The PDK used here is ASAP7 with modified .lib files: the timing, capacitance and power values were changed, while the .lef, .gds and wire RC files are unchanged. All results below are for the modified .lib, and differ from what the original PDK gives.

[src/rtl/regfile_wb_arbiter.sv]
// regfile_wb_arbiter
//   Shares the single register-file write port between the ALU writeback pipe and the
//   load/memory writeback pipe. Each source has a small FIFO. A round-robin arbiter drains
//   the FIFO heads into a registered write command (reg_write_en/rd_addr/rd_data).
//   pending_busy flags every register with a queued or in-flight write, so decode can stall
//   on RAW hazards.
//
// Ports
//   clk, reset            single clock; synchronous active-high reset
//   flush                 drops all queued/pending writes; the round-robin pointer is kept
//   alu_valid/ready/rd/data  ALU writeback request channel
//   mem_valid/ready/rd/data  load writeback request channel
//   reg_write_en, rd_addr, rd_data  registered register-file write command
//   pending_busy          bit i set while a write to xi is queued or in the output register
//   stat_*                (WB_ARB_STATS_EN only) saturating grant / conflict counters
//
// Configuration: define WB_ARB_STATS_EN to add the statistics counters and ports.

module regfile_wb_arbiter #(
    parameter int unsigned ADDR_WIDTH = 5,
    parameter int unsigned DATA_WIDTH = 64,
    parameter int unsigned FIFO_DEPTH = 2
) (
    input  logic                  clk,
    input  logic                  reset,
    input  logic                  flush,
    input  logic                  alu_valid,
    output logic                  alu_ready,
    input  logic [ADDR_WIDTH-1:0] alu_rd,
    input  logic [DATA_WIDTH-1:0] alu_data,
    input  logic                  mem_valid,
    output logic                  mem_ready,
    input  logic [ADDR_WIDTH-1:0] mem_rd,
    input  logic [DATA_WIDTH-1:0] mem_data,
    output logic                  reg_write_en,
    output logic [ADDR_WIDTH-1:0] rd_addr,
    output logic [DATA_WIDTH-1:0] rd_data,
`ifdef WB_ARB_STATS_EN
    output logic [31:0]           stat_alu_grants,
    output logic [31:0]           stat_mem_grants,
    output logic [31:0]           stat_conflicts,
`endif
    output logic [31:0]           pending_busy
);

    localparam int unsigned IW = $clog2(FIFO_DEPTH);
    localparam int unsigned PW = IW + 1;

    // Source index 0 = ALU, 1 = MEM.
    logic [PW-1:0]         wr_ptr_q [2];
    logic [PW-1:0]         wr_ptr_d [2];
    logic [PW-1:0]         rd_ptr_q [2];
    logic [PW-1:0]         rd_ptr_d [2];
    logic [ADDR_WIDTH-1:0] ent_rd_q   [2][FIFO_DEPTH];
    logic [ADDR_WIDTH-1:0] ent_rd_d   [2][FIFO_DEPTH];
    logic [DATA_WIDTH-1:0] ent_data_q [2][FIFO_DEPTH];
    logic [DATA_WIDTH-1:0] ent_data_d [2][FIFO_DEPTH];

    // Set when the last grant went to ALU; reset value makes MEM win the first tie.
    logic                  last_alu_q, last_alu_d;
    logic                  we_q, we_d;
    logic [ADDR_WIDTH-1:0] addr_q, addr_d;
    logic [DATA_WIDTH-1:0] data_q, data_d;

    logic [1:0]            in_valid, full, nonempty, push, grant;
    logic [ADDR_WIDTH-1:0] in_rd   [2];
    logic [DATA_WIDTH-1:0] in_data [2];

    always_comb begin
        in_valid   = {mem_valid, alu_valid};
        in_rd[0]   = alu_rd;
        in_rd[1]   = mem_rd;
        in_data[0] = alu_data;
        in_data[1] = mem_data;
        full       = '0;
        nonempty   = '0;
        push       = '0;
        for (int s = 0; s < 2; s++) begin
            full[s]     = (wr_ptr_q[s][IW] != rd_ptr_q[s][IW]) &&
                          (wr_ptr_q[s][IW-1:0] == rd_ptr_q[s][IW-1:0]);
            nonempty[s] = (wr_ptr_q[s] != rd_ptr_q[s]);
            // rd==0 requests complete the handshake but are never stored.
            push[s]     = in_valid[s] && !full[s] && (in_rd[s] != '0) && !flush;
        end
    end

    assign alu_ready = !full[0];
    assign mem_ready = !full[1];

    always_comb begin
        grant = '0;
        if (!flush) begin
            if (nonempty[1] && (!nonempty[0] || last_alu_q)) begin
                grant[1] = 1'b1;
            end else if (nonempty[0]) begin
                grant[0] = 1'b1;
            end
        end
    end

    always_comb begin
        wr_ptr_d   = wr_ptr_q;
        rd_ptr_d   = rd_ptr_q;
        ent_rd_d   = ent_rd_q;
        ent_data_d = ent_data_q;
        last_alu_d = last_alu_q;
        we_d       = 1'b0;
        addr_d     = addr_q;
        data_d     = data_q;
        for (int s = 0; s < 2; s++) begin
            if (push[s]) begin
                ent_rd_d[s][wr_ptr_q[s][IW-1:0]]   = in_rd[s];
                ent_data_d[s][wr_ptr_q[s][IW-1:0]] = in_data[s];
                wr_ptr_d[s] = wr_ptr_q[s] + PW'(1);
            end
            if (grant[s]) begin
                rd_ptr_d[s] = rd_ptr_q[s] + PW'(1);
                we_d        = 1'b1;
                addr_d      = ent_rd_q[s][rd_ptr_q[s][IW-1:0]];
                data_d      = ent_data_q[s][rd_ptr_q[s][IW-1:0]];
                last_alu_d  = (s == 0);
            end
        end
        if (flush) begin
            for (int s = 0; s < 2; s++) begin
                wr_ptr_d[s] = '0;
                rd_ptr_d[s] = '0;
            end
            we_d   = 1'b0;
            addr_d = '0;
            data_d = '0;
        end
    end

    always_ff @(posedge clk) begin
        if (reset) begin
            for (int s = 0; s < 2; s++) begin
                wr_ptr_q[s] <= '0;
                rd_ptr_q[s] <= '0;
            end
            last_alu_q <= 1'b1;
            we_q       <= 1'b0;
            addr_q     <= '0;
            data_q     <= '0;
        end else begin
            wr_ptr_q   <= wr_ptr_d;
            rd_ptr_q   <= rd_ptr_d;
            last_alu_q <= last_alu_d;
            we_q       <= we_d;
            addr_q     <= addr_d;
            data_q     <= data_d;
        end
    end

    // Entry storage needs no reset: only slots between the pointers are ever read.
    always_ff @(posedge clk) begin
        ent_rd_q   <= ent_rd_d;
        ent_data_q <= ent_data_d;
    end

    assign reg_write_en = we_q;
    assign rd_addr      = addr_q;
    assign rd_data      = data_q;

    always_comb begin
        logic [PW-1:0] cnt;
        logic [IW-1:0] idx;
        pending_busy = '0;
        cnt          = '0;
        idx          = '0;
        for (int s = 0; s < 2; s++) begin
            cnt = wr_ptr_q[s] - rd_ptr_q[s];
            for (int k = 0; k < FIFO_DEPTH; k++) begin
                idx = rd_ptr_q[s][IW-1:0] + IW'(k);
                if (PW'(k) < cnt) begin
                    pending_busy = pending_busy | (32'(1) << ent_rd_q[s][idx]);
                end
            end
        end
        if (we_q) begin
            pending_busy = pending_busy | (32'(1) << addr_q);
        end
        pending_busy[0] = 1'b0;
    end

`ifdef WB_ARB_STATS_EN
    logic [31:0] stat_alu_q, stat_alu_d;
    logic [31:0] stat_mem_q, stat_mem_d;
    logic [31:0] stat_cfl_q, stat_cfl_d;

    always_comb begin
        stat_alu_d = stat_alu_q;
        stat_mem_d = stat_mem_q;
        stat_cfl_d = stat_cfl_q;
        if (grant[0] && (stat_alu_q != '1)) stat_alu_d = stat_alu_q + 32'd1;
        if (grant[1] && (stat_mem_q != '1)) stat_mem_d = stat_mem_q + 32'd1;
        if ((&nonempty) && (stat_cfl_q != '1)) stat_cfl_d = stat_cfl_q + 32'd1;
    end

    // Cleared by reset only; flush leaves the statistics intact.
    always_ff @(posedge clk) begin
        if (reset) begin
            stat_alu_q <= '0;
            stat_mem_q <= '0;
            stat_cfl_q <= '0;
        end else begin
            stat_alu_q <= stat_alu_d;
            stat_mem_q <= stat_mem_d;
            stat_cfl_q <= stat_cfl_d;
        end
    end

    assign stat_alu_grants = stat_alu_q;
    assign stat_mem_grants = stat_mem_q;
    assign stat_conflicts  = stat_cfl_q;
`endif

endmodule

[config.mk]
export PLATFORM = asap7
export DESIGN_NAME = regfile_wb_arbiter
export DESIGN_NICKNAME = d
export VERILOG_FILES = /design/src/rtl/regfile_wb_arbiter.sv
export SDC_FILE = /design/constraint.sdc
export NUM_CORES = 1
export LEC_CHECK = 0
export BC_NLDM_LIB_FILES = /design/modified/asap7sc7p5t_AO_RVT_FF_nldm_211120.lib /design/modified/asap7sc7p5t_INVBUF_RVT_FF_nldm_220122.lib /design/modified/asap7sc7p5t_OA_RVT_FF_nldm_211120.lib /design/modified/asap7sc7p5t_SIMPLE_RVT_FF_nldm_211120.lib /design/modified/asap7sc7p5t_SEQ_RVT_FF_nldm_220123.lib
export BUFFER_PORTS_ARGS = -buffer_cell BUFx2_ASAP7_75t_R
export CORE_MARGIN = 1.5
export CORE_UTILIZATION = 30
export CORNER = BC
export DETAILED_ROUTE_END_ITERATION = 7
export GPL_ROUTABILITY_DRIVEN = 0
export PLACE_DENSITY_LB_ADDON = 0.08
export RECOVER_POWER = 100
export SYNTH_ARGS = -nofsm -noshare
export SYNTH_HDL_FRONTEND = slang
export SYNTH_SLANG_ARGS = --single-unit
[constraint.sdc]
# times in ps, capacitances in fF
create_clock -name clk -period 150 [get_ports clk]
set_input_delay 30 -clock clk [delete_from_list [all_inputs] [get_ports clk]]
set_output_delay 30 -clock clk [all_outputs]
set_load 0.5 [all_outputs]
[asap7_excerpts/config.mk]
# Excerpt of asap7/config.mk
# A value set with ?= is a default, which the design's own settings replace.
export DONT_USE_CELLS          = *x1p*_ASAP7* *xp*_ASAP7*
export DONT_USE_CELLS          += SDF* ICG*
export PLACE_DENSITY ?= 0.60
export MIN_ROUTING_LAYER       ?= M2
export MIN_CLK_ROUTING_LAYER   ?= M4
export MAX_ROUTING_LAYER       ?= M7
[asap7_excerpts/tech.lef]
# Excerpt of asap7/lef/asap7_tech_1x_201209.lef
LAYER M1
  TYPE ROUTING ;
  DIRECTION VERTICAL ;
  PITCH 0.036 ;
  WIDTH 0.018 ;
END M1
LAYER M2
  TYPE ROUTING ;
  DIRECTION HORIZONTAL ;
  WIDTH 0.018 ;
  PITCH 0.045 0.036 ;
END M2
LAYER M3
  TYPE ROUTING ;
  DIRECTION VERTICAL ;
  PITCH 0.036 ;
  WIDTH 0.018 ;
END M3
LAYER M4
  TYPE ROUTING ;
  DIRECTION HORIZONTAL ;
  PITCH 0.048 ;
  WIDTH 0.024 ;
END M4
LAYER M5
  TYPE ROUTING ;
  DIRECTION VERTICAL ;
  PITCH 0.048 ;
  WIDTH 0.024 ;
END M5
LAYER M6
  TYPE ROUTING ;
  DIRECTION HORIZONTAL ;
  PITCH 0.064 ;
  WIDTH 0.032 ;
END M6
LAYER M7
  TYPE ROUTING ;
  DIRECTION VERTICAL ;
  PITCH 0.064 ;
  WIDTH 0.032 ;
  TYPE ROUTING ;
  DIRECTION VERTICAL ;
END M7
# Excerpt of asap7/lef/asap7sc7p5t_28_R_1x_220121a.lef
SITE asap7sc7p5t
  CLASS CORE ;
  SIZE 0.054 BY 0.270 ;
END asap7sc7p5t
[asap7_excerpts/setRC.tcl]
# Excerpt of asap7/setRC.tcl
# kohm/um and fF/um, for estimates until the routed wires are extracted.
set_layer_rc -layer M2 -resistance 4.62311E-02 -capacitance 1.84542E-01
set_layer_rc -layer M3 -resistance 3.63251E-02 -capacitance 1.53955E-01
set_layer_rc -layer M4 -resistance 2.03083E-02 -capacitance 1.89434E-01
set_layer_rc -layer M5 -resistance 1.93005E-02 -capacitance 1.71593E-01
set_layer_rc -layer M6 -resistance 1.18619E-02 -capacitance 1.76146E-01
set_layer_rc -layer M7 -resistance 1.25311E-02 -capacitance 1.47030E-01
set_wire_rc -signal -resistance 3.23151E-02 -capacitance 1.73323E-01
set_wire_rc -clock -resistance 5.13971E-02 -capacitance 1.44549E-01
[asap7_excerpts/modified/cells.lib]
/* Modified .lib (not the original ASAP7 values) */
/* Excerpt of the modified library that the flow read. Cells: for some kinds of gate, the type with
   the most instances after synthesis (run 1). It also covers part of the worst setup path after
   synthesis (run 1). Delay tables are given for some arcs of that path, cut to the rows and columns
   near its slews and loads. Of an arc's conditions, only those that set its delay on the path are
   kept. Further tables are examples, with their first few index points only. Units and nominal
   conditions, the same in each file, are given once. Everything else is left out. */
/* /design/modified/asap7sc7p5t_AO_RVT_FF_nldm_211120.lib (modified) */
library (asap7sc7p5t_AO_RVT_FF_nldm_211120) {
  delay_model : table_lookup;
  capacitive_load_unit (1,ff);
  leakage_power_unit : "1pW";
  time_unit : "1ps";
  voltage_unit : "1V";
  nom_voltage : 0.77;
  lu_table_template (delay_template_7x7_x1) {
    variable_1 : input_net_transition;
    variable_2 : total_output_net_capacitance;
  }
  power_lut_template (power_template_7x7_x1) {
    variable_1 : input_transition_time;
    variable_2 : total_output_net_capacitance;
  }
  cell (AO21x1_ASAP7_75t_R) {
    area : 0.08748;
    leakage_power () {
      value : 47.5688;
    }
    pin (Y) {
      direction : output;
      function : "(A1 * A2) + (B)";
      internal_power () {
        related_pin : "B";
        when : "(!A1 * !A2)";
        rise_power (power_template_7x7_x1) {
          index_1 ("5, 10");
          index_2 ("0.72, 1.44");
          values ( \
            "0.109615, 0.114772", \
            "0.104352, 0.108596" \
          );
        }
      }
    }
    pin (A1) {
      direction : input;
      capacitance : 0.545607;
    }
    pin (A2) {
      direction : input;
      capacitance : 0.558072;
    }
    pin (B) {
      direction : input;
      capacitance : 0.558327;
    }
  }
  cell (AO32x1_ASAP7_75t_R) {
    area : 0.11664;
    pin (Y) {
      direction : output;
      function : "(A1 * A2 * A3) + (B1 * B2)";
      timing () {
        related_pin : "B2";
        timing_sense : positive_unate;
        timing_type : combinational;
        when : "(A1 * A2 * !A3 * B1)";
        cell_fall (delay_template_7x7_x1) {
          index_1 ("10, 20, 40");
          index_2 ("0.72, 1.44, 2.88");
          values ( \
            "14.5369, 16.1533, 18.8245", \
            "16.578, 18.1812, 20.8656", \
            "20.3919, 21.9928, 24.7712" \
          );
        }
      }
    }
    pin (A1) {
      direction : input;
      capacitance : 0.489221;
    }
    pin (A2) {
      direction : input;
      capacitance : 0.413369;
    }
    pin (A3) {
      direction : input;
      capacitance : 0.455354;
    }
    pin (B1) {
      direction : input;
      capacitance : 0.4276;
    }
    pin (B2) {
      direction : input;
      capacitance : 0.389918;
    }
  }
}
/* /design/modified/asap7sc7p5t_INVBUF_RVT_FF_nldm_220122.lib (modified) */
library (asap7sc7p5t_INVBUF_RVT_FF_nldm_211120) {
  lu_table_template (delay_template_7x7_x1) {
    variable_1 : input_net_transition;
    variable_2 : total_output_net_capacitance;
  }
  cell (BUFx2_ASAP7_75t_R) {
    area : 0.0729;
    leakage_power () {
      value : 47.8382;
    }
    pin (Y) {
      direction : output;
      function : "A";
    }
    pin (A) {
      direction : input;
      capacitance : 0.698221;
    }
  }
  cell (BUFx3_ASAP7_75t_R) {
    area : 0.08748;
    pin (Y) {
      direction : output;
      function : "A";
      timing () {
        related_pin : "A";
        timing_sense : positive_unate;
        timing_type : combinational;
        cell_fall (delay_template_7x7_x1) {
          index_1 ("5, 10");
          index_2 ("2.88, 5.76");
          values ( \
            "8.27142, 9.90126", \
            "9.24048, 10.8662" \
          );
        }
      }
    }
    pin (A) {
      direction : input;
      capacitance : 0.839151;
    }
  }
  cell (INVx1_ASAP7_75t_R) {
    area : 0.04374;
    leakage_power () {
      value : 26.4191;
    }
    pin (Y) {
      direction : output;
      function : "!A";
      timing () {
        related_pin : "A";
        timing_sense : negative_unate;
        timing_type : combinational;
        cell_rise (delay_template_7x7_x1) {
          index_1 ("5, 10, 20");
          index_2 ("0.72, 1.44");
          values ( \
            "4.01549, 5.54232", \
            "5.15819, 6.84248", \
            "6.77535, 9.01259" \
          );
        }
      }
    }
    pin (A) {
      direction : input;
      capacitance : 0.840971;
    }
  }
}
/* /design/modified/asap7sc7p5t_OA_RVT_FF_nldm_211120.lib (modified) */
library (asap7sc7p5t_OA_RVT_FF_nldm_211120) {
  lu_table_template (delay_template_7x7_x1) {
    variable_1 : input_net_transition;
    variable_2 : total_output_net_capacitance;
  }
  cell (OA21x2_ASAP7_75t_R) {
    area : 0.10206;
    leakage_power () {
      value : 54.4608;
    }
    pin (Y) {
      direction : output;
      function : "(A1 * B) + (A2 * B)";
      timing () {
        related_pin : "A1";
        timing_sense : positive_unate;
        timing_type : combinational;
        cell_rise (delay_template_7x7_x1) {
          index_1 ("5, 10, 20");
          index_2 ("1.44, 2.88, 5.76");
          values ( \
            "11.2039, 13.0166, 16.1218", \
            "12.2508, 14.064, 17.1667", \
            "14.2579, 16.0525, 19.1488" \
          );
        }
      }
    }
    pin (A1) {
      direction : input;
      capacitance : 0.593623;
    }
    pin (A2) {
      direction : input;
      capacitance : 0.62255;
    }
    pin (B) {
      direction : input;
      capacitance : 0.610868;
    }
  }
}
/* /design/modified/asap7sc7p5t_SIMPLE_RVT_FF_nldm_211120.lib (modified) */
library (asap7sc7p5t_SIMPLE_RVT_FF_nldm_250407) {
  lu_table_template (delay_template_7x7) {
    variable_1 : input_net_transition;
    variable_2 : total_output_net_capacitance;
  }
  power_lut_template (power_template_7x7) {
    variable_1 : input_transition_time;
    variable_2 : total_output_net_capacitance;
  }
  cell (AND2x2_ASAP7_75t_R) {
    area : 0.08748;
    pin (Y) {
      direction : output;
      function : "(A * B)";
      timing () {
        related_pin : "A";
        timing_sense : positive_unate;
        timing_type : combinational;
        cell_fall (delay_template_7x7) {
          index_1 ("5, 10");
          index_2 ("1.44, 2.88");
          values ( \
            "11.5353, 13.2952", \
            "12.862, 14.622" \
          );
        }
      }
    }
    pin (A) {
      direction : input;
      capacitance : 0.644701;
    }
    pin (B) {
      direction : input;
      capacitance : 0.657793;
    }
  }
  cell (AND3x1_ASAP7_75t_R) {
    area : 0.08748;
    cell_leakage_power : 41.2687;
    leakage_power () {
      value : 41.2687;
    }
    pin (Y) {
      direction : output;
      function : "(A * B * C)";
    }
    pin (A) {
      direction : input;
      capacitance : 0.744787;
    }
    pin (B) {
      direction : input;
      capacitance : 0.69819;
    }
    pin (C) {
      direction : input;
      capacitance : 0.735775;
    }
  }
  cell (NAND2x1_ASAP7_75t_R) {
    area : 0.08748;
    cell_leakage_power : 40.1625;
    leakage_power () {
      value : 40.1625;
    }
    pin (Y) {
      direction : output;
      function : "(!A) + (!B)";
      timing () {
        related_pin : "A";
        timing_sense : negative_unate;
        timing_type : combinational;
        cell_rise (delay_template_7x7) {
          index_1 ("5, 10, 20");
          index_2 ("0.72, 1.44");
          values ( \
            "4.96316, 6.24461", \
            "6.01215, 7.30125", \
            "7.86835, 9.40218" \
          );
        }
      }
    }
    pin (A) {
      direction : input;
      capacitance : 1.00345;
    }
    pin (B) {
      direction : input;
      capacitance : 1.00491;
    }
  }
  cell (NOR2x1_ASAP7_75t_R) {
    area : 0.08748;
    cell_leakage_power : 21.1015;
    leakage_power () {
      value : 21.1015;
    }
    pin (Y) {
      direction : output;
      function : "(!A * !B)";
      timing () {
        related_pin : "A";
        timing_sense : negative_unate;
        timing_type : combinational;
        cell_rise (delay_template_7x7) {
          index_1 ("5, 10");
          index_2 ("0.72, 1.44");
          values ( \
            "5.07968, 6.49394", \
            "5.9921, 7.4515" \
          );
        }
      }
      internal_power () {
        related_pin : "B";
        rise_power (power_template_7x7) {
          index_1 ("5, 10");
          index_2 ("0.72, 1.44, 2.88");
          values ( \
            "0.576949, 0.590283, 0.601006", \
            "0.562125, 0.573182, 0.587754" \
          );
        }
      }
    }
    pin (A) {
      direction : input;
      capacitance : 1.31822;
    }
    pin (B) {
      direction : input;
      capacitance : 1.33607;
    }
  }
  cell (OR2x2_ASAP7_75t_R) {
    area : 0.08748;
    cell_leakage_power : 51.2635;
    leakage_power () {
      value : 51.2635;
    }
    pin (Y) {
      direction : output;
      function : "(A) + (B)";
    }
    pin (A) {
      direction : input;
      capacitance : 0.470778;
    }
    pin (B) {
      direction : input;
      capacitance : 0.469074;
    }
  }
  cell (OR4x1_ASAP7_75t_R) {
    area : 0.10206;
    pin (Y) {
      direction : output;
      function : "(A) + (B) + (C) + (D)";
      timing () {
        related_pin : "D";
        timing_sense : positive_unate;
        timing_type : combinational;
        cell_fall (delay_template_7x7) {
          index_1 ("5, 10");
          index_2 ("0.72, 1.44");
          values ( \
            "20.1271, 22.4005", \
            "20.7552, 23.0269" \
          );
        }
      }
    }
    pin (A) {
      direction : input;
      capacitance : 0.538683;
    }
    pin (B) {
      direction : input;
      capacitance : 0.503189;
    }
    pin (C) {
      direction : input;
      capacitance : 0.502114;
    }
    pin (D) {
      direction : input;
      capacitance : 0.516963;
    }
  }
  cell (TIELOx1_ASAP7_75t_R) {
    area : 0.04374;
    cell_leakage_power : 0.81391;
    leakage_power () {
      value : 0.81391;
    }
    pin (L) {
      direction : output;
      function : "0";
    }
  }
  cell (XNOR2x1_ASAP7_75t_R) {
    area : 0.17496;
    cell_leakage_power : 78.157;
    leakage_power () {
      value : 78.157;
    }
    pin (Y) {
      direction : output;
      function : "(A * B) + (!A * !B)";
      timing () {
        related_pin : "A";
        timing_sense : positive_unate;
        timing_type : combinational;
        when : "B";
        cell_fall (delay_template_7x7) {
          index_1 ("10, 20, 40, 80");
          index_2 ("2.88, 5.76");
          values ( \
            "16.6909, 21.6622", \
            "19.0596, 24.0981", \
            "22.5394, 27.5946", \
            "27.3497, 32.527" \
          );
        }
      }
      timing () {
        related_pin : "B";
        timing_sense : positive_unate;
        timing_type : combinational;
        when : "A";
        cell_fall (delay_template_7x7) {
          index_1 ("20, 40");
          index_2 ("0.72, 1.44");
          values ( \
            "15.1762, 16.6842", \
            "18.8776, 20.4322" \
          );
        }
      }
    }
    pin (A) {
      direction : input;
      capacitance : 1.59716;
    }
    pin (B) {
      direction : input;
      capacitance : 1.61428;
    }
  }
}
/* /design/modified/asap7sc7p5t_SEQ_RVT_FF_nldm_220123.lib (modified) */
library (asap7sc7p5t_SEQ_RVT_FF_nldm_220123) {
  lu_table_template (delay_template_7x7) {
    variable_1 : input_net_transition;
    variable_2 : total_output_net_capacitance;
  }
  power_lut_template (passive_power_template_7x1) {
    variable_1 : input_transition_time;
  }
  cell (DFFHQNx1_ASAP7_75t_R) {
    area : 0.2916;
    leakage_power () {
      value : 135.628;
    }
    pin (QN) {
      direction : output;
      function : "IQN";
      timing () {
        related_pin : "CLK";
        timing_sense : non_unate;
        timing_type : rising_edge;
        cell_fall (delay_template_7x7) {
          index_1 ("5, 10");
          index_2 ("1.44, 2.88, 5.76");
          values ( \
            "26.126, 30.3428, 36.8106", \
            "27.2415, 31.4593, 37.9264" \
          );
        }
      }
    }
    pin (CLK) {
      direction : input;
      capacitance : 0.626412;
      internal_power () {
        when : "(!D * !QN)";
        fall_power (passive_power_template_7x1) {
          index_1 ("5, 10, 20");
          values ( \
            "0.817531, 0.810932, 0.805058" \
          );
        }
      }
    }
    pin (D) {
      direction : input;
      capacitance : 0.74562;
    }
    ff (IQN,IQNN) {
      clocked_on : "CLK";
      next_state : "!D";
    }
  }
}
Results with the modified .lib:
; The excerpt's cells in the synthesized netlist (run 1)
[synth_cell_usage]
columns = lib_cell, count, total_area_um2
row1 = DFFHQNx1, 355, 103.518
row2 = AO21x1, 232, 20.295
row3 = NOR2x1, 232, 20.295
row4 = INVx1, 149, 6.517
row5 = NAND2x1, 144, 12.597
row6 = BUFx2, 132, 9.623
row7 = AND3x1, 107, 9.360
row8 = OA21x2, 85, 8.675
row9 = OR2x2, 67, 5.861
row10 = AND2x2, 59, 5.161
row11 = AO32x1, 15, 1.750
row12 = BUFx3, 12, 1.050
row13 = OR4x1, 10, 1.021
row14 = XNOR2x1, 5, 0.875
row15 = TIELOx1, 1, 0.044
row16 = types not in the excerpt (18), 351, 43.201
row17 = all cells, 1956, 249.843

; Cell delays on the worst setup path before layout (run 1)
; No wires, ideal clock.
[synth_path_start]
path_kind = register to output
launch_clk_at_ps = 0.0
[synth_path_arcs]
columns = lib_cell, pins, edges, input_transition_ps, fanout, load_cap_fF, arc_delay_ps, out_arrival_ps
row1 = DFFHQNx1, CLK->QN, rise->fall, 0.0, 4, 4.61, 33.1, 33.1
row2 = XNOR2x1, A->Y, fall->fall, 24.0, 7, 5.71, 24.7, 57.8
row3 = XNOR2x1, B->Y, fall->fall, 27.2, 2, 0.81, 16.7, 74.5
row4 = AO32x1, B2->Y, fall->fall, 10.8, 1, 0.84, 15.0, 89.5
row5 = BUFx3, A->Y, fall->fall, 6.0, 6, 5.36, 9.9, 99.4
row6 = BUFx6f, A->Y, fall->fall, 7.3, 10, 7.12, 8.8, 108.2
row7 = AND2x2, A->Y, fall->fall, 5.7, 1, 0.52, 10.6, 118.8
row8 = OR4x1, D->Y, fall->fall, 4.0, 1, 0.50, 19.3, 138.1
[synth_path_end]
arrival_ps = 138.1
t_required_ps = 120.0
setup_slack_ps = -18.1

Results with the modified .lib:
==> impl_metrics.tcl, run 1 <==
set metrics [dict create \
    holdPathEnd "ent_data_q[192]$_DFFE_PP_" \
    r2r_slack_ps -33 \
    start_kind "flip-flop" \
    p_sw_frac 0.298 \
    crit_fanout 11 \
    synth_area_per_cell_um2 0.128 \
    path_clk_slew_ps 13 \
    crit_required_ps 120 \
    clockBufferDepth 3 \
    first_global_vias 18400 \
    cts_buffers 20 \
    async_flop_share 0 \
    synth.distinct_cells 33 \
    chipHeight_um 31.9 \
    yosysWarnings 1 \
    area.growth.synth_to_final_pct 30.0 \
    drv_cap 0 \
    clk_latency_ps 45 \
    status "complete, but fails checks" \
    synth_cells 1956 \
    slowest_delay_ps 31 \
    synth_ff_type "DFFHQNx1" \
    synth.top_cells.by_count "DFFHQNx1, AO21x1, NOR2x1, INVx1, NAND2x1" \
    pre_cts_ws_ps -20.2 \
    rows 106 \
    endpoint_kind "output port" \
    power.density_nw_per_um2 34500 \
    vias 19700 \
    vdd_drop_max_mv 11.5 \
    ant_nets 0 \
    hold_viol_final 0 \
    switchingPower_mw 3.33 \
    io_pins 247 \
    drt-initial-drc-count 408 \
    hold_path_depth 3 \
    finalNonFillerCells 2873 \
    synth-seq-cells 355 \
    crit_chain "BUFx6f -> XNOR2x1 -> NAND2x1 -> AND3x4 -> AO32x1 -> OR4x1 -> BUFx2" \
    viasPerCell 6.84 \
    detail_route.first_pass.iterations 4 \
    p_int_mw 7.87 \
    reg2reg_depth 11 \
    yosysMostFrequentCell "DFFHQNx1" \
    rsz0062_at_grt "yes" \
    path_depth 7 \
    post-route-util 0.394 \
    synth.area.top_cells "DFFHQNx1, AO21x1, NOR2x1" \
    wire_per_inst_um 2.46 \
    finalSetupViolCount 305 \
    finalMaxSlewViolations 0 \
    start_util 0.303 \
    multi_input_area_um2 130 \
    whs_ps 3.36 \
    seqCellArea_um2 104 \
    fin_nets 2736 \
    post-synth-top-area-cell "DFFHQNx1" \
    syn-num-nets 2099 \
    portBuffers 245 \
    fin_ws_ps -66.1 \
    cts-root-buf "BUFx8" \
    dpl.cell_count 2506 \
    nFillCells 4199 \
    grt-ovfl-total 0 \
    worstMarginPinSlew_ps 142 \
    cp_slowest_cell "DFFHQNx1" \
    leakage_nw 140 \
    cts_sinks 355 \
    ys_seq_area_frac 0.414 \
    synth_area_um2 250 \
    seqPwrFrac 0.516 \
    antenna_cells 0 \
    comb_power_share 0.233 \
    hold_start "alu_data[0]" \
    drcViolationCount 0 \
    clkPwrFrac 0.251 \
    hold_class "input pin to flip-flop" \
    path_buf_inv 2 \
    drive_gt1_frac 0.441 \
    max_freq_mhz 4630 \
    violations "negative setup slack" \
    synth_top_area_share 0.414 \
    fin_total_pwr_mw 11.2 \
    place_hpwl_mm 5.13 \
    track_usage 0.0810 \
    criticalPathCategory "flip-flop to output port" \
    core_um2 825 \
    grt_max_degree 70 \
    drt_wl_total_mm 7.07 \
    fin_crit_sh 1.44 \
    cp.arrival_ps 186 \
    die_w_um 31.9 \
    cts_tree "built" \
    cp_top_family "simple AND/OR/NAND/NOR gates" \
    h-tree-depth 1 \
    grt_pass1_wl_mm 10.5 \
    dieArea_um2 1010 \
    rr_endpoint "ent_data_q[115]$_DFFE_PP_" \
    clock_skew_ps 5.74 \
    fin_crit_ps 216 \
    reg2reg_from "rd_ptr_q[0]$_SDFFE_PP0P_" \
    worst_slew_margin_rel 0.557 \
]
cells in the final DEF, fill, tap and decap left out, types with 4 or more instances in the layout:
| master | netlist | layout |
|---|---|---|
| BUFx16f | 0 | 20 |
| AO221x1 | 91 | 91 |
| BUFx6f | 11 | 84 |
| AND4x1 | 48 | 45 |
| BUFx2 | 132 | 522 |
| AND3x4 | 0 | 4 |
| XOR2x2 | 4 | 4 |
| AND2x4 | 0 | 10 |
| DFFHQNx1 | 355 | 351 |
| OR4x1 | 10 | 10 |
| AND2x2 | 59 | 49 |
| OA211x2 | 65 | 65 |
| AOI21x1 | 14 | 14 |
| NOR2x2 | 0 | 21 |
| AO21x1 | 232 | 222 |
| BUFx8 | 0 | 4 |
| DFFHQNx2 | 0 | 4 |
| AND3x1 | 107 | 101 |
| AO32x1 | 15 | 12 |
| BUFx12f | 0 | 20 |
| OAI21x1 | 68 | 68 |
| INVx3 | 0 | 4 |
| NOR2x1 | 232 | 211 |
| OR3x1 | 30 | 29 |
| OA21x2 | 85 | 85 |
| BUFx3 | 12 | 141 |
| INVx1 | 149 | 147 |
| OR2x2 | 67 | 67 |
| XNOR2x1 | 5 | 5 |
| XNOR2x2 | 4 | 4 |
| NAND2x1 | 144 | 141 |
| BUFx4f | 4 | 7 |
| AO21x2 | 0 | 10 |
cell type report:
| cell class | instances | area share |
|---|---|---|
| clock inverter | 9 | 0.00292 |
| inverter | 149 | 0.0203 |
| multi-input combinational | 1292 | 0.399 |
| timing repair buffer | 774 | 0.212 |
| tie | 1 | 0.000135 |
| sequential | 355 | 0.319 |
| clock buffer | 27 | 0.0227 |
| tap | 266 | 0.0239 |
per-stage QoR:
step	TNS (ps)	instance area, µm²
2_1_floorplan	-288	250
3_3_place_gp	-3300	284
3_5_place_dp	-3121	284
4_1_cts	-3788	320
5_1_grt	-8278	325
6_report	-7101	325
flip-flops by register name, indices dropped and copies added, names as in the netlist:
register,count
ent_data_q,256
ent_rd_q,20
last_alu_q,1
rd_addr,5
rd_data,64
rd_ptr_q,4
reg_write_en,1
wr_ptr_q,4
worst reg2reg max path, stage by stage, from the launching register on:
cell,delay [ps]
DFFHQNx2,32
BUFx6f,10
BUFx3,10
BUFx12f,8
XOR2x2,25
OA21x2,13
AND4x2,20
BUFx6f,9
BUFx12f,11
BUFx12f,9
NOR2x2,19
AO21x1,10
how the worst max path moves through the flow:
stage	from	endpoint
final	rd_ptr_q[2]$_SDFFE_PP0P_	pending_busy[28]
after global routing	rd_ptr_q[1]$_SDFFE_PP0P_	pending_busy[26]
after CTS	wr_ptr_q[3]$_SDFFE_PP0P_	pending_busy[30]
after detailed placement	rd_ptr_q[0]$_SDFFE_PP0P_	ent_data_q[117]$_DFFE_PP_
after global placement	rd_ptr_q[0]$_SDFFE_PP0P_	ent_data_q[117]$_DFFE_PP_
after floorplan	rd_ptr_q[1]$_SDFFE_PP0P_	pending_busy[18]
layer usage:
layer / up-vias / GRT usage / wire length (µm)
M7: - / 0 / 0
M6: 0 / 0 / 0
M5: 0 / 0.0185 / 270
M4: 164 / 0.0175 / 434
M3: 777 / 0.163 / 3300
M2: 10800 / 0.194 / 3070
M1: 7967 / - / -
cell families after synthesis:
group / share of synthesized area
simple gates: 0.252
compound gates: 0.248
flops: 0.414
buf+inv: 0.0771
xor+xnor: 0.00864
other cells: 0.000175
power by group through the flow:
| stage | sequential (mW) | combinational (mW) | clock, mW |
|---|---|---|---|
| 6_report | 5.78 | 2.61 | 2.81 |
| 3_3_place_gp | 5.87 | 2.34 | 0 |
| 3_5_place_dp | 5.88 | 2.34 | 0 |
| 2_1_floorplan | 5.86 | 1.81 | 0 |
| 5_1_grt | 5.82 | 2.75 | 2.96 |
| 4_1_cts | 5.79 | 2.59 | 2.87 |
what timing repair did:
action	in CTS	in global routing
endpoints found under the hold margin	276	1
hold buffers	284	1
setup buffers	11	18
setup endpoints to repair	337	364
gates cloned	12	7
resized for setup	104	55
pin swaps	59	44
Note: power is estimated with default switching activity, not from simulation.
==> run 2, diff against run 1 <==
==> constraint.sdc (replaced) <==
# times in ps, capacitances in fF
create_clock -name clk -period 220 [get_ports clk]
set_input_delay 22 -clock clk [delete_from_list [all_inputs] [get_ports clk]]
set_output_delay 22 -clock clk [all_outputs]
set_load 0.5 [all_outputs]
Results with the modified .lib:
==> impl_metrics.tcl, run 2 (synthesis gave the netlist of run 1 again) <==
set metrics [dict create \
    vdd_drop_max_mv 7.94 \
    fin_crit_sh 0.979 \
    vias 20100 \
    grt_max_degree 82 \
    drt-initial-drc-count 552 \
    cts-root-buf "BUFx8" \
    criticalPathCategory "flip-flop to output port" \
    finalMaxSlewViolations 0 \
    drive_gt1_frac 0.443 \
    layout_common_cells "BUFx2, DFFHQNx1, NOR2x1" \
    core_um2 825 \
    p_int_mw 5.35 \
    crit_chain "BUFx6f -> AND2x2 -> AO21x1 -> NOR2x1 -> AND4x1 -> OR4x1 -> BUFx2" \
    fin_nets 2810 \
    status "finished, final reports clean" \
    fin_area_um2 316 \
    cts_tree "built" \
    comb_power_share 0.239 \
    rsz0062_at_grt "yes" \
    grt_pass1_wl_mm 10.5 \
    cp_slowest_cell "DFFHQNx2" \
    io_pins 247 \
    power.density_nw_per_um2 24100 \
    crit_fanout 47 \
    drcViolationCount 0 \
    portBuffers 245 \
    rows 106 \
    seqPwrFrac 0.520 \
    largest_reg_flops 256 \
    area.growth.synth_to_final_pct 26.5 \
    fin_crit_ps 215 \
    critPathLaunch "rd_ptr_q[2]$_SDFFE_PP0P_" \
    endpoint_kind "output port" \
    die_w_um 31.9 \
    grt-ovfl-total 0 \
    antenna_cells 0 \
    path_clk_slew_ps 11 \
    hold_start "alu_data[27]" \
    ant_nets 0 \
    viasPerCell 6.83 \
    crit_required_ps 198 \
    drt_wl_total_mm 7.06 \
    cts_sinks 355 \
    track_usage 0.0809 \
    fin_total_pwr_mw 7.61 \
    p_sw_frac 0.297 \
    leakage_nw 128 \
    dieArea_um2 1010 \
    regMostFlops "ent_data_q" \
    slowest_delay_ps 33 \
    hold_class "input pin to flip-flop" \
    place_hpwl_mm 4.82 \
    clk_latency_ps 44 \
    clock_skew_ps 5.32 \
    clkPwrFrac 0.241 \
    reg2reg_from "rd_ptr_q[0]$_SDFFE_PP0P_" \
    start_util 0.303 \
    first_global_vias 19000 \
    switchingPower_mw 2.26 \
    wire_per_inst_um 2.40 \
    clockBufferDepth 3 \
    start_kind "flip-flop" \
    placed_area_um2 269 \
    detail_route.first_pass.iterations 5 \
    finalSetupViolCount 0 \
    cts_buffers 20 \
    chipHeight_um 31.9 \
    worst_slew_margin_rel 0.321 \
    mostFrequentLayoutCell "BUFx2" \
    h-tree-depth 1 \
    max_freq_mhz 4640 \
    whs_ps 2.38 \
    hold_viol_final 0 \
    cp.arrival_ps 193 \
    worstMarginPinSlew_ps 217 \
    drv_cap 0 \
]
==> run 2: cell count changes in the layout (fill, tap and decap cells not counted), moves of 3 or more <==
cell     change
AND2x2       +8
NOR2x1      +21
BUFx4f       -6
BUFx6f      -71
AND3x4       -3
BUFx3      -122
AO21x2       -8
BUFx12f     -20
AND2x4       -8
BUFx2      +297
NOR2x2      -21
AO21x1       +8
==> run 2: layout make-up <==
| cell class | count | area [µm²] |
|---|---|---|
| tie cells | 1 | 0.0437 |
| flip-flops and latches | 355 | 104 |
| fillers | 4242 | 509 |
| inverters | 149 | 6.56 |
| well taps | 266 | 7.76 |
| clock inverters | 7 | 0.569 |
| repair buffers | 848 | 63.2 |
| multi-input cells | 1292 | 127 |
| clock buffers | 28 | 7.10 |
==> run 2: worst max-delay path, delay by kind of cell, from the launching register on <==
kind,cells,cell delay [ps]
DFF,1,33
and+or+nand+nor,4,72
AOI/OAI and AO/OA,1,13
buffers and inverters,2,21
==> run 2: repair_timing <==
action / in CTS / in global routing
endpoints found under the hold margin: 279 / 38
pin swaps: 4 / 6
hold buffers: 481 / 51
gates resized for setup: 13 / 14
cloned: 0 / 2
setup buffers: 6 / 10
setup endpoints to repair: 31 / 31
==> run 2: per-layer routing <==
metal	global-route usage	wire [µm]
M2	0.194	3030
M3	0.164	3320
M4	0.0176	469
M5	0.0169	240
M6	0	0
M7	0	0
==> run 2: power by group through the flow <==
| stage | combinational (mW) | clock (mW) | sequential (mW) |
|---|---|---|---|
| after detailed placement | 1.43 | 0 | 4.03 |
| after floorplan | 1.23 | 0 | 3.99 |
| after global routing | 1.92 | 1.94 | 3.99 |
| final | 1.82 | 1.84 | 3.96 |
| after global placement | 1.42 | 0 | 4.03 |
| after CTS | 1.78 | 1.88 | 3.97 |
==> run 2: path summary, 6_finish.rpt <==
path	cells after the start	slack (ps)	to
max	7	5	pending_busy[31]
min	4	2	ent_data_q[219]$_DFFE_PP_
max reg2reg	9	6	ent_data_q[24]$_DFFE_PP_
min reg2reg	2	33	ent_data_q[208]$_DFFE_PP_
==> run 2: through the flow <==
stage                     TNS [ps]  cells  worst slack [ps]   util
final                            0   2946              4.63  0.383
after global routing         -3.77   2946             -1.90  0.383
after CTS                        0   2883            0.0453  0.378
after detailed placement         0   2361              29.3  0.326
after global placement           0   2361              28.9  0.326
after floorplan                  0   1956              59.9      -
==> run 3, diff against run 2 <==
--- a/config.mk
+++ b/config.mk
@@ -7,7 +7,7 @@
 export LEC_CHECK = 0
 export BC_NLDM_LIB_FILES = /design/modified/asap7sc7p5t_AO_RVT_FF_nldm_211120.lib /design/modified/asap7sc7p5t_INVBUF_RVT_FF_nldm_220122.lib /design/modified/asap7sc7p5t_OA_RVT_FF_nldm_211120.lib /design/modified/asap7sc7p5t_SIMPLE_RVT_FF_nldm_211120.lib /design/modified/asap7sc7p5t_SEQ_RVT_FF_nldm_220123.lib
 export BUFFER_PORTS_ARGS = -buffer_cell BUFx2_ASAP7_75t_R
-export CORE_MARGIN = 1.5
+export CORE_MARGIN = 1
 export CORE_UTILIZATION = 30
 export CORNER = BC
 export DETAILED_ROUTE_END_ITERATION = 7
Results with the modified .lib:
==> impl_metrics.tcl, run 3 (synthesis gave the netlist of run 1 again) <==
set metrics [dict create \
    grt_pass1_wl_mm 10.4 \
    crit_fanout 15 \
    endpoint_kind "output port" \
    max_freq_mhz 4640 \
    drive_gt1_frac 0.457 \
    grt_max_degree 81 \
    worst_slew_margin_rel 0.408 \
    path_clk_slew_ps 10 \
    fin_area_um2 321 \
    track_usage 0.0849 \
    core_um2 824 \
    leakage_nw 129 \
    chipHeight_um 30.9 \
    criticalPathCategory "flip-flop to output port" \
    die_w_um 30.9 \
    portBuffers 245 \
    nFillCells 4247 \
    grt-ovfl-total 0 \
    cts_sinks 355 \
    cts_tree "built" \
    rsz0062_at_grt "yes" \
    cp.arrival_ps 194 \
    placed_area_um2 268 \
    detail_route.first_pass.iterations 4 \
    place_hpwl_mm 4.58 \
    fin_crit_ps 216 \
    dieArea_um2 952 \
    io_pins 247 \
    fin_crit_sh 0.980 \
    cts-root-buf "BUFx8" \
    area.growth.synth_to_final_pct 28.5 \
    drt_wl_total_mm 6.94 \
    vias 20300 \
    drcViolationCount 0 \
    fin_total_pwr_mw 7.69 \
    hold_viol_final 0 \
    whs_ps 2.02 \
    dpl.cell_count 2357 \
    ant_nets 0 \
    clockBufferDepth 3 \
    clk_latency_ps 51 \
    crit_required_ps 198 \
    antenna_cells 0 \
    clock_skew_ps 9.24 \
    viasPerCell 6.76 \
    start_kind "flip-flop" \
    finalNonFillerCells 3007 \
    layout_common_cells "BUFx2, DFFHQNx1, NOR2x1" \
    fin_nets 2871 \
    drv_cap 0 \
    status "finished, final reports clean" \
    hold_class "input pin to flip-flop" \
    power.density_nw_per_um2 24000 \
    vdd_drop_max_mv 7.97 \
    r2r_slack_ps 12 \
    mostFrequentLayoutCell "BUFx2" \
    wire_per_inst_um 2.31 \
    first_global_vias 18800 \
    post-route-util 0.390 \
    h-tree-depth 1 \
    largest_reg_flops 256 \
    finalMaxSlewViolations 0 \
    drt-initial-drc-count 452 \
    worstMarginPinSlew_ps 189 \
    finalSetupViolCount 0 \
    regMostFlops "ent_data_q" \
    cts_buffers 20 \
    start_util 0.303 \
    rows 106 \
]
## run 3: changes by cell type in the layout (fill, tap and decap cells not counted), sizes merged
cell and delta:
INV -2, CKINVDC +3, BUF +60
## run 3: final cells by class
cell class / instances / area [µm²] / share of cell area
Tap cell: 266 / 7.76 / 0.0242
Inverter: 149 / 6.56 / 0.0204
Tie cell: 1 / 0.0437 / 0.000136
Clock inverter: 8 / 1.40 / 0.00436
Multi-Input combinational cell: 1292 / 127 / 0.397
Sequential cell: 355 / 104 / 0.323
Clock buffer: 27 / 7.07 / 0.0220
Timing Repair Buffer: 909 / 67.3 / 0.210
## run 3: per-stage QoR
stage / worst slack (ps) / TNS (ps)
after floorplan: 59.9 / 0
after global routing: -0.817 / -1.29
after CTS: -2.87 / -4.27
after global placement: 31.0 / 0
final: 4.38 / 0
after detailed placement: 27.2 / 0
## run 3: critical path, cell delays in order, from the launching register on
cell and delay, ps:
DFFHQNx1 34, XNOR2x1 19, XNOR2x1 16, AO32x2 25, AND4x1 16, OR4x1 20
BUFx2 8
## run 3: worst paths after layout
| check | startpoint | end | depth (start not counted) |
|---|---|---|---|
| max | wr_ptr_q[3]$_SDFFE_PP0P_ | pending_busy[15] | 6 |
| max reg2reg | wr_ptr_q[2]$_SDFFE_PP0P_ | ent_data_q[159]$_DFFE_PP_ | 8 |
| min reg2reg | ent_data_q[196]$_DFFE_PP_ | ent_data_q[196]$_DFFE_PP_ | 2 |
| min | alu_rd[4] | ent_rd_q[14]$_DFFE_PP_ | 4 |
## run 3: metal layers
layer | global-route usage | vias to the layer above | wire length [µm]
M7 | 0 | - | 0
M6 | 0 | 0 | 0
M5 | 0.0173 | 0 | 183
M4 | 0.0201 | 148 | 452
M3 | 0.169 | 843 | 3260
M2 | 0.206 | 11100 | 3050
M1 | - | 8236 | -
## run 3: where the power goes
group / internal (mW) / switching [mW] / total, mW
Sequential: 3.56 / 0.402 / 3.96
Combinational: 1.01 / 0.829 / 1.84
Clock: 0.816 / 1.08 / 1.89
## run 3: what timing repair did
item | in CTS | in global routing
hold buffers | 480 | 121
cloned | 0 | 0
setup buffers | 6 | 8
gates resized for setup | 14 | 15
hold endpoints to repair | 279 | 77
pin swaps | 4 | 8
setup endpoints to repair | 31 | 30
